**src/rtl/rv32i_wb_sched_if.sv**
```systemverilog
// Writeback scheduler bus: ALU/load writeback requests, decode issue/query
// ports and the register-file write port, bundled for the scheduler.
interface rv32i_wb_sched_if;
    logic        alu_valid;
    logic [4:0]  alu_rd;
    logic [31:0] alu_data;
    logic        alu_ready;

    logic        ld_valid;
    logic [4:0]  ld_rd;
    logic [31:0] ld_data;
    logic        ld_ready;

    logic        issue_valid;
    logic [4:0]  issue_rd;
    logic        issue_ready;

    logic [4:0]  rs1_reg;
    logic [4:0]  rs2_reg;
    logic        rs1_busy;
    logic        rs2_busy;

    logic        wb_enable;
    logic [4:0]  wb_reg;
    logic [31:0] wb_data;
    logic        idle;
    logic        err;

    modport slave (
        input  alu_valid, alu_rd, alu_data,
        output alu_ready,
        input  ld_valid, ld_rd, ld_data,
        output ld_ready,
        input  issue_valid, issue_rd,
        output issue_ready,
        input  rs1_reg, rs2_reg,
        output rs1_busy, rs2_busy,
        output wb_enable, wb_reg, wb_data, idle, err
    );

    modport master (
        output alu_valid, alu_rd, alu_data,
        input  alu_ready,
        output ld_valid, ld_rd, ld_data,
        input  ld_ready,
        output issue_valid, issue_rd,
        input  issue_ready,
        output rs1_reg, rs2_reg,
        input  rs1_busy, rs2_busy,
        input  wb_enable, wb_reg, wb_data, idle, err
    );
endinterface

```
**src/rtl/rv32i_wb_sched.sv**
```systemverilog
// Round-robin writeback arbiter (ALU vs load) onto the single register-file
// write port, with a per-register pending-write scoreboard for decode.
//
// state   | meaning
// PRI_LD  | load wins the next contended cycle (reset state)
// PRI_ALU | ALU wins the next contended cycle
module rv32i_wb_sched #(
    parameter int CNT_W = 2
) (
    input  logic clk,
    input  logic reset,
    rv32i_wb_sched_if.slave bus
);
    localparam logic [CNT_W-1:0] CNT_MAX = '1;

    typedef enum logic {PRI_LD = 1'b0, PRI_ALU = 1'b1} pri_t;

    pri_t pri_q, pri_d;

    logic [CNT_W-1:0] cnt_q [1:31];
    logic [CNT_W-1:0] cnt_d [1:31];
    logic [CNT_W-1:0] cnt_v [0:31];

    logic        wb_enable_q;
    logic [4:0]  wb_reg_q;
    logic [31:0] wb_data_q;
    logic        err_q, err_d;

    logic        alu_ready, ld_ready, contend, accept;
    logic [4:0]  acc_rd;
    logic [31:0] acc_data;
    logic        issue_ready, issue_fire, commit_on_issue;
    logic        any_pending;

    // x0 never has a pending write; give it a constant zero slot for lookups
    always_comb begin
        cnt_v[0] = '0;
        for (int r = 1; r < 32; r++) cnt_v[r] = cnt_q[r];
    end

    always_ff @(posedge clk) begin
        if (reset) pri_q <= PRI_LD;
        else       pri_q <= pri_d;
    end

    always_comb begin
        pri_d     = pri_q;
        alu_ready = 1'b0;
        ld_ready  = 1'b0;
        contend   = bus.alu_valid && bus.ld_valid;
        if (!reset) begin
            if (pri_q == PRI_ALU) begin
                alu_ready = bus.alu_valid;
                ld_ready  = bus.ld_valid && !bus.alu_valid;
                if (contend) pri_d = PRI_LD;
            end else begin
                ld_ready  = bus.ld_valid;
                alu_ready = bus.alu_valid && !bus.ld_valid;
                if (contend) pri_d = PRI_ALU;
            end
        end
    end

    assign accept   = alu_ready || ld_ready;
    assign acc_rd   = alu_ready ? bus.alu_rd   : bus.ld_rd;
    assign acc_data = alu_ready ? bus.alu_data : bus.ld_data;

    // A commit landing on a saturated register frees a slot in the same cycle
    assign commit_on_issue = wb_enable_q && (wb_reg_q == bus.issue_rd);
    assign issue_ready = !reset &&
                         !((bus.issue_rd != 5'd0) &&
                           (cnt_v[bus.issue_rd] == CNT_MAX) &&
                           !commit_on_issue);
    assign issue_fire  = bus.issue_valid && issue_ready && (bus.issue_rd != 5'd0);

    always_comb begin
        err_d = err_q;
        for (int r = 1; r < 32; r++) begin
            cnt_d[r] = cnt_q[r];
            if (issue_fire && (bus.issue_rd == 5'(r)) &&
                !(wb_enable_q && (wb_reg_q == 5'(r)))) begin
                cnt_d[r] = cnt_q[r] + CNT_W'(1);
            end else if (wb_enable_q && (wb_reg_q == 5'(r)) &&
                         !(issue_fire && (bus.issue_rd == 5'(r)))) begin
                if (cnt_q[r] == '0) err_d = 1'b1;
                else                cnt_d[r] = cnt_q[r] - CNT_W'(1);
            end
        end
    end

    always_ff @(posedge clk) begin
        if (reset) begin
            for (int r = 1; r < 32; r++) cnt_q[r] <= '0;
            err_q       <= 1'b0;
            wb_enable_q <= 1'b0;
            wb_reg_q    <= '0;
            wb_data_q   <= '0;
        end else begin
            for (int r = 1; r < 32; r++) cnt_q[r] <= cnt_d[r];
            err_q       <= err_d;
            wb_enable_q <= accept && (acc_rd != 5'd0);
            if (accept) begin
                wb_reg_q  <= acc_rd;
                wb_data_q <= acc_data;
            end
        end
    end

    always_comb begin
        any_pending = 1'b0;
        for (int r = 1; r < 32; r++) any_pending = any_pending || (cnt_q[r] != '0);
    end

    assign bus.alu_ready   = alu_ready;
    assign bus.ld_ready    = ld_ready;
    assign bus.issue_ready = issue_ready;
    assign bus.rs1_busy    = (cnt_v[bus.rs1_reg] != '0);
    assign bus.rs2_busy    = (cnt_v[bus.rs2_reg] != '0);
    assign bus.wb_enable   = wb_enable_q;
    assign bus.wb_reg      = wb_reg_q;
    assign bus.wb_data     = wb_data_q;
    assign bus.idle        = !any_pending && !wb_enable_q;
    assign bus.err         = err_q;
endmodule

```
**src/flat_wrapper.sv**
```systemverilog
// flat-port wrapper written by rule: the top's interface ports become plain ports
module rv32i_wb_sched_flat 
#(
    parameter int CNT_W = 2
)
  (clk, reset, bus_alu_valid, bus_alu_rd, bus_alu_data, bus_alu_ready, bus_ld_valid, bus_ld_rd, bus_ld_data, bus_ld_ready, bus_issue_valid, bus_issue_rd, bus_issue_ready, bus_rs1_reg, bus_rs2_reg, bus_rs1_busy, bus_rs2_busy, bus_wb_enable, bus_wb_reg, bus_wb_data, bus_idle, bus_err);
  rv32i_wb_sched_if bus_i ();
  input  logic clk;
  input  logic reset;
  input wire logic [$bits(bus_i.alu_valid)-1:0] bus_alu_valid;
  input wire logic [$bits(bus_i.alu_rd)-1:0] bus_alu_rd;
  input wire logic [$bits(bus_i.alu_data)-1:0] bus_alu_data;
  output wire logic [$bits(bus_i.alu_ready)-1:0] bus_alu_ready;
  input wire logic [$bits(bus_i.ld_valid)-1:0] bus_ld_valid;
  input wire logic [$bits(bus_i.ld_rd)-1:0] bus_ld_rd;
  input wire logic [$bits(bus_i.ld_data)-1:0] bus_ld_data;
  output wire logic [$bits(bus_i.ld_ready)-1:0] bus_ld_ready;
  input wire logic [$bits(bus_i.issue_valid)-1:0] bus_issue_valid;
  input wire logic [$bits(bus_i.issue_rd)-1:0] bus_issue_rd;
  output wire logic [$bits(bus_i.issue_ready)-1:0] bus_issue_ready;
  input wire logic [$bits(bus_i.rs1_reg)-1:0] bus_rs1_reg;
  input wire logic [$bits(bus_i.rs2_reg)-1:0] bus_rs2_reg;
  output wire logic [$bits(bus_i.rs1_busy)-1:0] bus_rs1_busy;
  output wire logic [$bits(bus_i.rs2_busy)-1:0] bus_rs2_busy;
  output wire logic [$bits(bus_i.wb_enable)-1:0] bus_wb_enable;
  output wire logic [$bits(bus_i.wb_reg)-1:0] bus_wb_reg;
  output wire logic [$bits(bus_i.wb_data)-1:0] bus_wb_data;
  output wire logic [$bits(bus_i.idle)-1:0] bus_idle;
  output wire logic [$bits(bus_i.err)-1:0] bus_err;
  assign bus_i.alu_valid = bus_alu_valid;
  assign bus_i.alu_rd = bus_alu_rd;
  assign bus_i.alu_data = bus_alu_data;
  assign bus_alu_ready = bus_i.alu_ready;
  assign bus_i.ld_valid = bus_ld_valid;
  assign bus_i.ld_rd = bus_ld_rd;
  assign bus_i.ld_data = bus_ld_data;
  assign bus_ld_ready = bus_i.ld_ready;
  assign bus_i.issue_valid = bus_issue_valid;
  assign bus_i.issue_rd = bus_issue_rd;
  assign bus_issue_ready = bus_i.issue_ready;
  assign bus_i.rs1_reg = bus_rs1_reg;
  assign bus_i.rs2_reg = bus_rs2_reg;
  assign bus_rs1_busy = bus_i.rs1_busy;
  assign bus_rs2_busy = bus_i.rs2_busy;
  assign bus_wb_enable = bus_i.wb_enable;
  assign bus_wb_reg = bus_i.wb_reg;
  assign bus_wb_data = bus_i.wb_data;
  assign bus_idle = bus_i.idle;
  assign bus_err = bus_i.err;
  rv32i_wb_sched #(.CNT_W(CNT_W)) u_core (.clk(clk), .reset(reset), .bus(bus_i));
endmodule
```
**config.mk**
```make
export PLATFORM = ihp-sg13g2
export DESIGN_NAME = rv32i_wb_sched_flat
export DESIGN_NICKNAME = d
export VERILOG_FILES = /design/src/rtl/rv32i_wb_sched_if.sv /design/src/rtl/rv32i_wb_sched.sv /design/src/flat_wrapper.sv
export SDC_FILE = /design/constraint.sdc
export NUM_CORES = 1
export LEC_CHECK = 0
export ABC_AREA = 0
export BUFFER_PORTS_ARGS = -buffer_cell sg13g2_buf_1
export CELL_PAD_IN_SITES_DETAIL_PLACEMENT = 0
export CELL_PAD_IN_SITES_GLOBAL_PLACEMENT = 1
export CORE_MARGIN = 24
export CORE_UTILIZATION = 41
export DETAILED_ROUTE_END_ITERATION = 10
export PLACE_DENSITY = 0.76
export SLEW_MARGIN = 5
export SYNTH_ARGS = -nofsm -noshare
export SYNTH_HDL_FRONTEND = slang
export SYNTH_SLANG_ARGS = --single-unit
```
**constraint.sdc**
```tcl
create_clock -name clk -period 1.5 [get_ports clk]
set_input_delay 0.15 -clock clk [delete_from_list [all_inputs] [get_ports clk]]
set_output_delay 0.15 -clock clk [all_outputs]
set_load 0.005 [all_outputs]
```
== After elaboration in Yosys (flattened, before gate mapping) ==
Memories as Yosys holds them, arrays and structs flattened.
Index checks and enable logic that the tools add are counted.
Word-level totals
  memories: 1
  output and inout port bits: 45
  word-level logic and storage cells: 708
  RAM bits: 62
  register bits: 40
Operators by class
  bitwise operators: 34
  equal/unequal tests: 64
  $lt $le $gt $ge: 3
  reduce and logical (&&, ||, !) cells: 301
  $add $sub $neg: 62
  mux-type cells: 238
Memories
  u_core.cnt_q: words 31, width 2, rd ports 31, clocked after Yosys merged registers in 0, write ports 31, RTL line rv32i_wb_sched.sv:20  | logic [CNT_W-1:0] cnt_q [1:31];
Operators with widths (number)
  2-to-1 mux 2 bit: 130
  equality test 5 bit (second input constant): 32
  logical AND 1 bit: 135
  2-to-1 mux 1 bit: 103
  equality test 5 x 4 -> 1 bit (second input constant): 16
  logical NOT 1 bit: 69
  nonzero test 2 bit: 33
  adder 2 x 1 -> 2 bit (second input constant): 31
  logical NOT 2 bit: 31
  subtractor 2 x 1 -> 2 bit (second input constant): 31
  equality test 5 x 3 -> 1 bit (second input constant): 8
  2-to-1 mux 32 bit: 1
  logical OR 1 bit: 31
  bitwise OR 1 bit: 31
  binary-select mux 2 bit (select 5 bit): 3
  equality test 5 x 2 -> 1 bit (second input constant): 4
  greater-or-equal comparator 6 bit (second input constant): 3
  inverter 5 -> 6 bit: 3
  equality test 5 x 1 -> 1 bit (second input constant): 2
  nonzero test 5 bit: 2
  equality test 5 bit: 1
  2-to-1 mux 5 bit: 1
  equality test 2 bit (second input constant): 1

== Logic depth before layout (Yosys ltp) ==
Gate-level depths: netlist (run 1).
  depth in word-level cells: 106
  depth in mapped cells: 14
  depth with buffers taken out: 9

== Worst setup path before layout (run 1) ==
No wires, ideal clock.
  path kind: input port to flip-flop
  from: in bus_issue_rd[0]
  to: reg u_core.err_q, in the netlist u_core.bus.err
  setup time: 0.126 ns
  stages: 13
  path slack: -0.082 ns
  arrival: 1.456 ns
  path buffers: 4
  cell sequence: buf_16 -> mux2_1 -> a221oi_1 -> nor3_1 -> a22oi_1 -> buf_8 -> o21ai_1 -> buf_8 -> buf_16 -> o21ai_1 -> nand4_1 -> nor4_2 -> a21oi_1
On the way
  longest elaborated chain between the ends: 106
Ends and longest elaborated chain
  start: declaration: RTL line flat_wrapper.sv:19  | input wire logic [$bits(bus_i.issue_rd)-1:0] bus_issue_rd;
  inverter 5 -> 6 bit (implied by the code): RTL line rv32i_wb_sched.sv:72  | (cnt_v[bus.issue_rd] == CNT_MAX) &&
  binary-select mux 2 bit (select 5 bit): RTL line rv32i_wb_sched.sv:72
  2-to-1 mux 2 bit (implied by the code) (2 in a row): RTL line rv32i_wb_sched.sv:72
  equality test 2 bit: RTL line rv32i_wb_sched.sv:72
  logical AND 1 bit: RTL line rv32i_wb_sched.sv:71  | !((bus.issue_rd != 5'd0) &&
  logical AND 1 bit: RTL line rv32i_wb_sched.sv:72
  logical NOT 1 bit: RTL line rv32i_wb_sched.sv:71
  logical AND 1 bit: RTL line rv32i_wb_sched.sv:70  | assign issue_ready = !reset &&
  (+89 left out)
  2-to-1 mux 1 bit: RTL line rv32i_wb_sched.sv:83  | end else if (wb_enable_q && (wb_reg_q == 5'(r)) &&
  2-to-1 mux 1 bit: RTL line rv32i_wb_sched.sv:80  | if (issue_fire && (bus.issue_rd == 5'(r)) &&
  2-to-1 mux 1 bit: RTL line rv32i_wb_sched.sv:85  | if (cnt_q[r] == '0) err_d = 1'b1;
  2-to-1 mux 1 bit: RTL line rv32i_wb_sched.sv:83
  2-to-1 mux 1 bit: RTL line rv32i_wb_sched.sv:80
  2-to-1 mux 1 bit: RTL line rv32i_wb_sched.sv:85
  2-to-1 mux 1 bit: RTL line rv32i_wb_sched.sv:83
  2-to-1 mux 1 bit *: RTL line rv32i_wb_sched.sv:80
  end signal: assignment: RTL line rv32i_wb_sched.sv:100  | err_q <= err_d;
  end: declaration: RTL line rv32i_wb_sched.sv:27  | logic err_q, err_d;
Mark *: on every way between the ends. The rest lies on a longest branch, timed or not. The select of a mux whose other input is x is not followed.
A chain may end at the register's enable or synchronous reset.

==> results.yml, run 1 <==
sta:
  finalSetupViolations: 58
  holdWs_ns: 0.0483
  finalHoldViolations: 0
  drv_fanout: 1
  relSlewSlack_pct: 86.2
  setup_ws_ns: -0.290
  fmax_mhz: 559
  min_period_ns: 1.79
  timing.final.crit_share_pct: 119
  drv_slew: 0
  tightestPinTransition_ns: 0.345
  fin_skew_ns: 0.0175
  rsz0062_at_grt: "yes"
status:
  failed_checks: "max-fanout violations, negative setup slack"
  outcome: "finished, violations left"
clock_network:
  clkSinkCount: 102
  cts_tree: "done"
  htree_levels: 4
  cts_max_path_buffers: 2
  path_clk_slew_ns: 0.03
  root_buffer: "buf_8"
  insertion_delay_ns: 0.31
  numCtsBuffers: 17
logic_synthesis:
  syn_inst: 981
  synth.cell_area_um2: 13900
  ys_seq_elements: 102
  synth_cell_types: 37
  yosysTopAreaCellShare_pct: 36.0
  avgSynthCellArea_um2: 14.2
  yosysTopAreaCell: "dfrbpq_1"
  synth_area_leaders: "dfrbpq_1 (36%), o21ai_1 (8.2%), mux4_1 (6.3%), a21oi_1 (6.3%), nor2_1 (5.4%)"
  synth-seq-area-share_pct: 36.0
  yosysWarnings: 2
routing:
  ant_nets: 0
  drt_wl_total_mm: 37.9
  routed-wl-metal3_mm: 17.9
  vias: 8502
  dr.pass1.iters: 5
  post-route-drc-count: 0
  drtIter0Drc: 505
  routed_via_density: 5.82
  drt-wirelength-per-cell_um: 26.0
  dr_wl_metal4_mm: 1.93
  wl_metal2_mm: 17.8
setup_path:
  worst_path_max_delay_cell: "mux4_1"
  cpPeakStageDelay_ns: 0.21
  start_kind: "flop"
  path_max_fanout: 5
  worstPathArrival_ns: 1.94
  worstPathRequired_ns: 1.65
  crit_type: "flop to flop"
  crit_path_end_kind: "flop"
  crit_chain: "and2_1, mux4_1, mux2_2, a22oi_1, o21ai_1, buf_4, buf_8, o21ai_1, buf_1, nand2b_1, a221oi_1"
  crit_top_cell: "o21ai_1"
power:
  p_leak_nw: 1010
  peakVddDrop_v: 0.00676
  power_density_nw_per_um2: 382
placed_design:
  port_buffers: 138
  dp_slack_ns: -0.383
  dp_cells: 1393
  dpl.hpwl_mm: 30.4
  place.gp.congestion: 0.598
global_route:
  grt_max_degree: 17
  grt_pass1_wl_mm: 56.0
  antenna_found_initial: 0
  grt_pass1_vias: 8378
  grt_usage_pct: 9.03
  gr-total-overflow: 0
die:
  io_pins: 139
  design.core.area_um2: 33400
  nWellTaps: 0
  dieWidth_um: 232
  fp.dieH_um: 232
  dieArea_um2: 53800
  core.rowCount: 48
  start_util_pct: 41.6
finish:
  largest_reg_flops: 62
  stdcell_count: 1460
  antenna_cells: 0
  final_common_cell: "buf_1"
  final_cell_mix: "buf_1 (347), o21ai_1 (126), tiehi (102), dfrbpq_1 (96), a21oi_1 (82)"
  fillers: 1944
  drive_gt1_share_pct: 14.9
  area_growth_pct: 34.4
  nNetsFinal: 1546
worst_hold_path:
  hp-class: "primary input to flop"
flow_run:
  cap_violations: 0
-- through the flow --
stage	total power [W]	TNS (ns)	utilization [%]	instance area, um^2
floorplan	0.00433	-0.0827	-	14600
global placement	0.00460	-15.86	50.2	16800
detailed placement	0.00460	-17.10	50.2	16800
CTS	0.00714	-4.96	54.4	18100
global route	0.00736	-13.11	55.9	18700
finish	0.00712	-6.65	55.9	18700
-- final timing paths --
path / depth (start not counted) / end / slack [ns] / start
max: 11 / u_core.cnt_q[1][26] / -0.29 / u_core.cnt_q[1][26]
min: 3 / u_core.bus.wb_data[17] / 0.05 / bus_ld_data[17]
max reg2reg: 11 / u_core.cnt_q[1][26] / -0.29 / u_core.cnt_q[1][26]
min reg2reg: 2 / u_core.bus.wb_data[27] / 0.28 / u_core.bus.wb_data[27]
-- cell usage after synthesis --
library cell / instances
nor2_2: 1
nor2_1: 103
and2_1: 33
mux2_2: 1
buf_1: 54
nor2b_2: 1
buf_8: 6
nor4_1: 5
nand3_1: 49
buf_16: 6
nand2b_1: 39
xnor2_1: 4
nor4_2: 3
xor2_1: 4
a22oi_1: 17
o21ai_1: 126
a21oi_1: 96
buf_2: 13
nand2_1: 57
and3_1: 6
or3_1: 5
a221oi_1: 6
inv_1: 32
nor3_1: 59
or2_1: 27
or4_1: 3
nand3b_1: 9
tiehi: 1
inv_2: 1
mux4_1: 23
buf_4: 7
dfrbpq_1: 102
nand2_2: 1
nor2b_1: 43
mux2_1: 7
nand4_1: 16
a21o_1: 15
-- logic make-up after synthesis --
group	count (synthesis)	share of synthesized area (%)
AO/OA/AOI/OAI	260	17.8
XOR/XNOR	8	0.837
buffers and inverters	119	8.69
flip-flops	102	36.0
multiplexers	31	7.37
other	1	0.0523
AND/OR/NAND/NOR	460	29.2
-- cell type report --
type	instances	area [um^2]	area share [%]
multi-input combinational	759	8140	43.7
sequential	102	5010	26.8
clock buffer	17	749	4.02
timing repair buffer	437	3780	20.2
tie	102	740	3.97
inverter	33	181	0.973
clock inverter	10	54.4	0.292
-- where the power goes --
part	switching, W	internal, W
sequential	0.0000354	0.00380
combinational	0.000433	0.000383
clock	0.000851	0.00162
-- worst max-delay path: cells and delay by family, from the launching register on --
kind	cells	cell delay, ns
mux	2	0.36
buf+inv	3	0.32
compound gates	4	0.59
simple gates	2	0.17
flops	1	0.18
-- metal layers --
layer | GRT usage (%) | part of all wire (%)
Metal2 | 20.5 | 47
Metal3 | 15.6 | 47
Metal5 | 0.102 | 0.51
Metal4 | 0.370 | 5.1
-- timing repair --
item / 4_1_cts / 5_1_grt
pin swaps: 70 / 67
hold buffers: 4 / 0
endpoints found under the hold margin: 4 / 0
gates resized for setup: 85 / 81
setup buffers: 25 / 23
endpoints found under the setup margin: 65 / 66
(Power assumes the default switching activity.)
==> inputs of run 2 (changes only) <==
==> constraint.sdc (replaced) <==
create_clock -name clk -period 1.5 [get_ports clk]
set_input_delay 0.225 -clock clk [delete_from_list [all_inputs] [get_ports clk]]
set_output_delay 0.225 -clock clk [all_outputs]
set_load 0.005 [all_outputs]
==> run 2 against run 1 <==
Against the previous run: clock power about the same; core utilization rose by 0.24 points; critical path type unchanged; non-clock buffer count grew 21; largest cell class unchanged; register-to-register slack gained 0.04 ns; global-route usage hardly changed; the flow still finishes with violations (max-fanout violations, negative setup slack); first-iteration DRC count decreased by 17%; total power increased by 0.33%; critical path depth up 1; cell count grew 1.4%; sequential power barely moved; fmax is 2.1% higher.
==> results.yml, run 2 (synthesized netlist as in run 1, its figures left out) <==
routing:
  drt_wl_total_mm: 37.4
  dr_wl_metal4_mm: 1.56
  dr.pass1.iters: 4
  routed_via_density: 5.71
  drt-wirelength-per-cell_um: 25.2
  vias: 8452
  top_layer_used: "Metal5"
  drtIter0Drc: 420
  wl_metal2_mm: 17.9
  ant_nets: 0
  post-route-drc-count: 0
  routed-wl-metal3_mm: 17.9
clock_network:
  insertion_delay_ns: 0.31
  root_buffer: "buf_8"
  path_clk_slew_ns: 0.03
  numCtsBuffers: 17
  htree_levels: 4
  cts_tree: "done"
  cts_max_path_buffers: 2
  clkSinkCount: 102
  hold_buffers: 0
die:
  dieWidth_um: 232
  core.rowCount: 48
  design.core.area_um2: 33400
  start_util_pct: 41.6
  fp.dieH_um: 232
  io_pins: 139
  dieArea_um2: 53800
  nWellTaps: 0
finish:
  fin_util_pct: 56.2
  nNetsFinal: 1567
  largest_reg_flops: 62
  antenna_cells: 0
  final_common_cell: "buf_1"
  fin_area_um2: 18700
  fillers: 1965
  final_cell_mix: "buf_1 (363), o21ai_1 (126), tiehi (102), dfrbpq_1 (90), a21oi_1 (89)"
  area_growth_pct: 35.0
  drive_gt1_share_pct: 14.5
sta:
  min_period_ns: 1.75
  drv_fanout: 1
  setup_ws_ns: -0.252
  finalSetupViolations: 53
  rsz0062_at_grt: "yes"
  fin_skew_ns: 0.0180
  finalHoldViolations: 0
  fmax_mhz: 571
  relSlewSlack_pct: 89.0
  tightestPinTransition_ns: 0.275
  timing.final.crit_share_pct: 117
  drv_slew: 0
setup_path:
  rr_endpoint: "u_core.bus.err"
  rr_startpoint: "u_core.cnt_q[1][22]"
  rrSetupSlack_ns: -0.25
  crit_type: "flop to flop"
  worstPathRequired_ns: 1.69
  worstPathArrival_ns: 1.94
  crit_path_end_kind: "flop"
  r2r_cells: 12
  start_kind: "flop"
  path_max_fanout: 7
placed_design:
  port_buffers: 138
  dpl_cell_area_um2: 16900
  place.gp.congestion: 0.578
  dpl.hpwl_mm: 30.3
global_route:
  grt_usage_pct: 9.06
  antenna_found_initial: 0
  grt_pass1_vias: 8491
  gr-total-overflow: 0
  grt_max_degree: 17
  grt_pass1_wl_mm: 56.2
worst_hold_path:
  holdPathStages: 3
  hp-start: "bus_alu_data[14]"
  hold-path-endpoint: "u_core.bus.wb_data[14]"
  hp-class: "primary input to flop"
power:
  p_total_w: 0.00714
  p_leak_nw: 1000
  peakVddDrop_v: 0.00651
  power_density_nw_per_um2: 381
status:
  outcome: "finished, violations left"
  failed_checks: "max-fanout violations, negative setup slack"
flow_run:
  cap_violations: 0
-- run 2: cell count changes in the layout (fill, tap and decap cells not counted), moves of 4 or more --
cell,change
a21oi_1,+7
a21oi_2,-7
buf_1,+16
buf_2,+6
buf_4,+6
buf_8,-4
dfrbpq_1,-6
dfrbpq_2,+6
dlygate4sd3_1,-4
nand2_1,+11
nand2_2,-11
-- run 2: area by class of cell --
type,count,area (um^2),share of cell area [%]
clock buffers,17,749,4.00
clock inverters,10,54.4,0.291
inverters,33,183,0.978
multi-input cells,759,8070,43.1
flip-flops and latches,102,5020,26.8
tie cells,102,740,3.95
repair buffers,458,3920,20.9
-- run 2: power by group --
| part | total (W) | switching [W] | internal [W] |
|---|---|---|---|
| clock network | 0.00248 | 0.000863 | 0.00162 |
| logic | 0.000824 | 0.000433 | 0.000391 |
| registers | 0.00383 | 0.0000370 | 0.00380 |
| total | 0.00714 | 0.00133 | 0.00581 |
-- run 2: per-stage QoR --
stage | hold slack [ns] | setup TNS, ns | instances | setup slack, ns
6_report | 0.0739 | -6.22 | 1481 | -0.252
5_1_grt | 0.0351 | -11.90 | 1481 | -0.343
4_1_cts | 0.0494 | -5.17 | 1475 | -0.224
3_5_place_dp | 0.278 | -27.58 | 1422 | -0.560
3_3_place_gp | 0.273 | -25.42 | 1422 | -0.529
2_1_floorplan | 0.274 | -1.04 | 1082 | -0.157
-- run 2: worst max-delay path: stages, from the launching register on --
cell	delay, ns
dfrbpq_2	0.18
and2_1	0.08
mux4_1	0.22
mux2_2	0.15
a22oi_1	0.13
o21ai_1	0.11
buf_1	0.10
buf_8	0.09
buf_8	0.08
o21ai_1	0.09
nand4_1	0.15
nor4_2	0.17
a21oi_1	0.08
-- run 2: worst max-delay path by stage --
stage,from,to,slack (ns),depth (start not counted)
4_1_cts,u_core.cnt_q[1][29],bus_issue_ready,-0.22,8
3_5_place_dp,bus_issue_rd[0],u_core.bus.err,-0.56,12
2_1_floorplan,bus_issue_rd[0],u_core.bus.err,-0.16,13
3_3_place_gp,bus_issue_rd[0],u_core.bus.err,-0.53,12
6_report,u_core.cnt_q[1][22],u_core.bus.err,-0.25,12
5_1_grt,u_core.cnt_q[1][22],bus_issue_ready,-0.34,8
-- run 2: repair_timing --
action / in CTS / in global routing
setup endpoints to repair: 64 / 66
pin swaps: 62 / 51
resized for setup: 118 / 56
setup buffers: 49 / 16
cloned: 0 / 0
-- run 2: per-layer routing --
metal	vias up	global-route usage, %
Metal1	4419	-
Metal2	3800	20.9
Metal3	228	15.7
Metal4	5	0.201
Metal5	-	0
==> inputs of run 3 (changes only) <==
--- a/config.mk
+++ b/config.mk
@@ -12,6 +12,7 @@
 export CORE_MARGIN = 24
 export CORE_UTILIZATION = 41
 export DETAILED_ROUTE_END_ITERATION = 10
+export MAX_ROUTING_LAYER = Metal4
 export PLACE_DENSITY = 0.76
 export SLEW_MARGIN = 5
 export SYNTH_ARGS = -nofsm -noshare
==> run 3 against run 2 <==
Against the previous run: the run still ends with max-fanout violations, negative setup slack unresolved; total power is 0.17% higher; clock-buffer cell count stayed put; non-clock buffer count is 1 higher; sequential share of layout area is 0.15 points lower; sequential power hardly changed; cell count hardly changed.
==> results.yml, run 3 (synthesized netlist as in run 1, its figures left out) <==
sta:
  setup_ws_ns: -0.235
  timing.final.crit_share_pct: 116
  finalHoldViolations: 0
  drv_fanout: 1
  holdWs_ns: 0.0775
  fmax_mhz: 577
  drv_slew: 0
  fin_skew_ns: 0.0123
  relSlewSlack_pct: 89.5
  min_period_ns: 1.73
  tightestPinTransition_ns: 0.264
  rsz0062_at_grt: "yes"
  finalSetupViolations: 51
setup_path:
  path_max_fanout: 7
  crit_start: "bus_issue_rd[0]"
  worst_path_max_delay_cell: "mux2_1"
  cpPeakStageDelay_ns: 0.16
  crit_chain: "buf_2, buf_8, mux2_1, a221oi_1, nor3_2, a22oi_1, o21ai_1, buf_2, buf_8, a21oi_2, buf_2"
  worstPathRequired_ns: 1.27
  rr_endpoint: "u_core.bus.err"
  r2r_cells: 11
  rrSetupSlack_ns: -0.23
  crit_type: "primary input to output pin"
  cp_top_family: "buffers and inverters"
  endpoint: "bus_issue_ready"
  start_kind: "primary input"
  crit_path_end_kind: "output pin"
  cp.buffers_inverters: 5
  cp.depth: 11
  rr_startpoint: "u_core.bus.wb_reg[3]"
  worstPathArrival_ns: 1.51
  crit_top_cell: "buf_2"
die:
  core.rowCount: 48
  fp.dieH_um: 232
  design.core.area_um2: 33400
  dieArea_um2: 53800
  io_pins: 139
  dieWidth_um: 232
  nWellTaps: 0
  start_util_pct: 41.6
clock_network:
  htree_levels: 4
  path_clk_slew_ns: 0.03
  clkSinkCount: 102
  insertion_delay_ns: 0.31
  cts_tree: "done"
  hold_buffers: 0
  root_buffer: "buf_8"
  cts_max_path_buffers: 2
  numCtsBuffers: 17
power:
  peakVddDrop_v: 0.00570
  power_density_nw_per_um2: 380
  pwr-share-seq_pct: 53.6
  pwr-share-clk_pct: 34.7
  p_sw_share_pct: 18.7
  p_leak_nw: 998
  combPwrFrac_pct: 11.7
  switchingPower_w: 0.00134
  intPower_w: 0.00582
routing:
  drt-wirelength-per-cell_um: 25.3
  drt_wl_total_mm: 37.5
  routed_via_density: 5.68
  ant_nets: 0
  post-route-drc-count: 0
  dr.pass1.iters: 5
  drtIter0Drc: 411
  vias: 8416
finish:
  drive_gt1_share_pct: 14.7
  final_cell_mix: "buf_1 (368), o21ai_1 (126), tiehi (102), dfrbpq_1 (91), a21oi_1 (86)"
  fin_util_pct: 56.5
  antenna_cells: 0
  final_common_cell: "buf_1"
  largest_reg_flops: 62
  area_growth_pct: 35.7
  nNetsFinal: 1568
global_route:
  grt_pass1_wl_mm: 56.4
  grt_pass1_vias: 8529
  grt_usage_pct: 12.6
  grt_max_degree: 17
  antenna_found_initial: 0
  gr-total-overflow: 0
placed_design:
  port_buffers: 138
  place.gp.congestion: 0.726
  dp_slack_ns: -0.560
  dpl.hpwl_mm: 30.3
worst_hold_path:
  hp-class: "primary input to flop"
  hp-start: "bus_alu_data[14]"
status:
  failed_checks: "max-fanout violations, negative setup slack"
  outcome: "finished, violations left"
flow_run:
  cap_violations: 0
run 3: cell count changes in the layout (fill, tap and decap cells not counted), sizes merged:
cell,delta
buf,+1
run 3: power groups by stage:
stage | Clock, W | Sequential [W] | Combinational [W]
after floorplan | 0 | 0.00386 | 0.000470
final | 0.00248 | 0.00383 | 0.000837
after detailed placement | 0 | 0.00387 | 0.000741
after CTS | 0.00255 | 0.00383 | 0.000800
after global placement | 0 | 0.00386 | 0.000735
after global routing | 0.00265 | 0.00384 | 0.000914
run 3: how the worst min path moves through the flow:
stage                                        end  slack [ns]  depth (start not counted)
final                     u_core.bus.wb_data[14]        0.08                          3
after global routing      u_core.bus.wb_data[14]        0.06                          3
after CTS                 u_core.bus.wb_data[17]        0.05                          3
after detailed placement   u_core.bus.wb_data[8]        0.28                          2
after global placement     u_core.bus.wb_data[8]        0.27                          2
after floorplan            u_core.bus.wb_data[0]        0.27                          2
run 3: final cells by class:
type	instances	area, um^2
Timing Repair Buffer	459	3980
Clock buffer	17	749
Tie cell	102	740
Multi-Input combinational cell	759	8110
Inverter	33	183
Fill cell	1957	14500
Clock inverter	10	54.4
Sequential cell	102	5020
run 3: timing repair:
action                                  4_1_cts  5_1_grt
endpoints found under the hold margin         0        0
setup buffers                                49       19
resized for setup                           118       68
pin swaps                                    62       70
endpoints found under the setup margin       64       66
run 3: through the flow:
stage / power (W) / area [um^2] / setup TNS (ns) / std cells
floorplan: 0.00433 / 14600 / -1.04 / 1082
global placement: 0.00460 / 16900 / -25.42 / 1422
detailed placement: 0.00461 / 16900 / -27.58 / 1422
CTS: 0.00718 / 18500 / -5.17 / 1475
global route: 0.00740 / 18800 / -10.86 / 1482
finish: 0.00715 / 18800 / -5.43 / 1482
run 3: routing by layer:
metal	wire, um	part of all wire (%)	GRT usage, %	up-vias
Metal1	-	-	-	4418
Metal2	18100	48	20.9	3773
Metal3	17900	48	15.7	225
Metal4	1500	4.0	0.289	0
Metal5	0	0	-	-
run 3: tightest hold or removal path, cell delays in order:
cell	delay, ns
buf_1	0.05
nand2_1	0.03
nand2_1	0.04
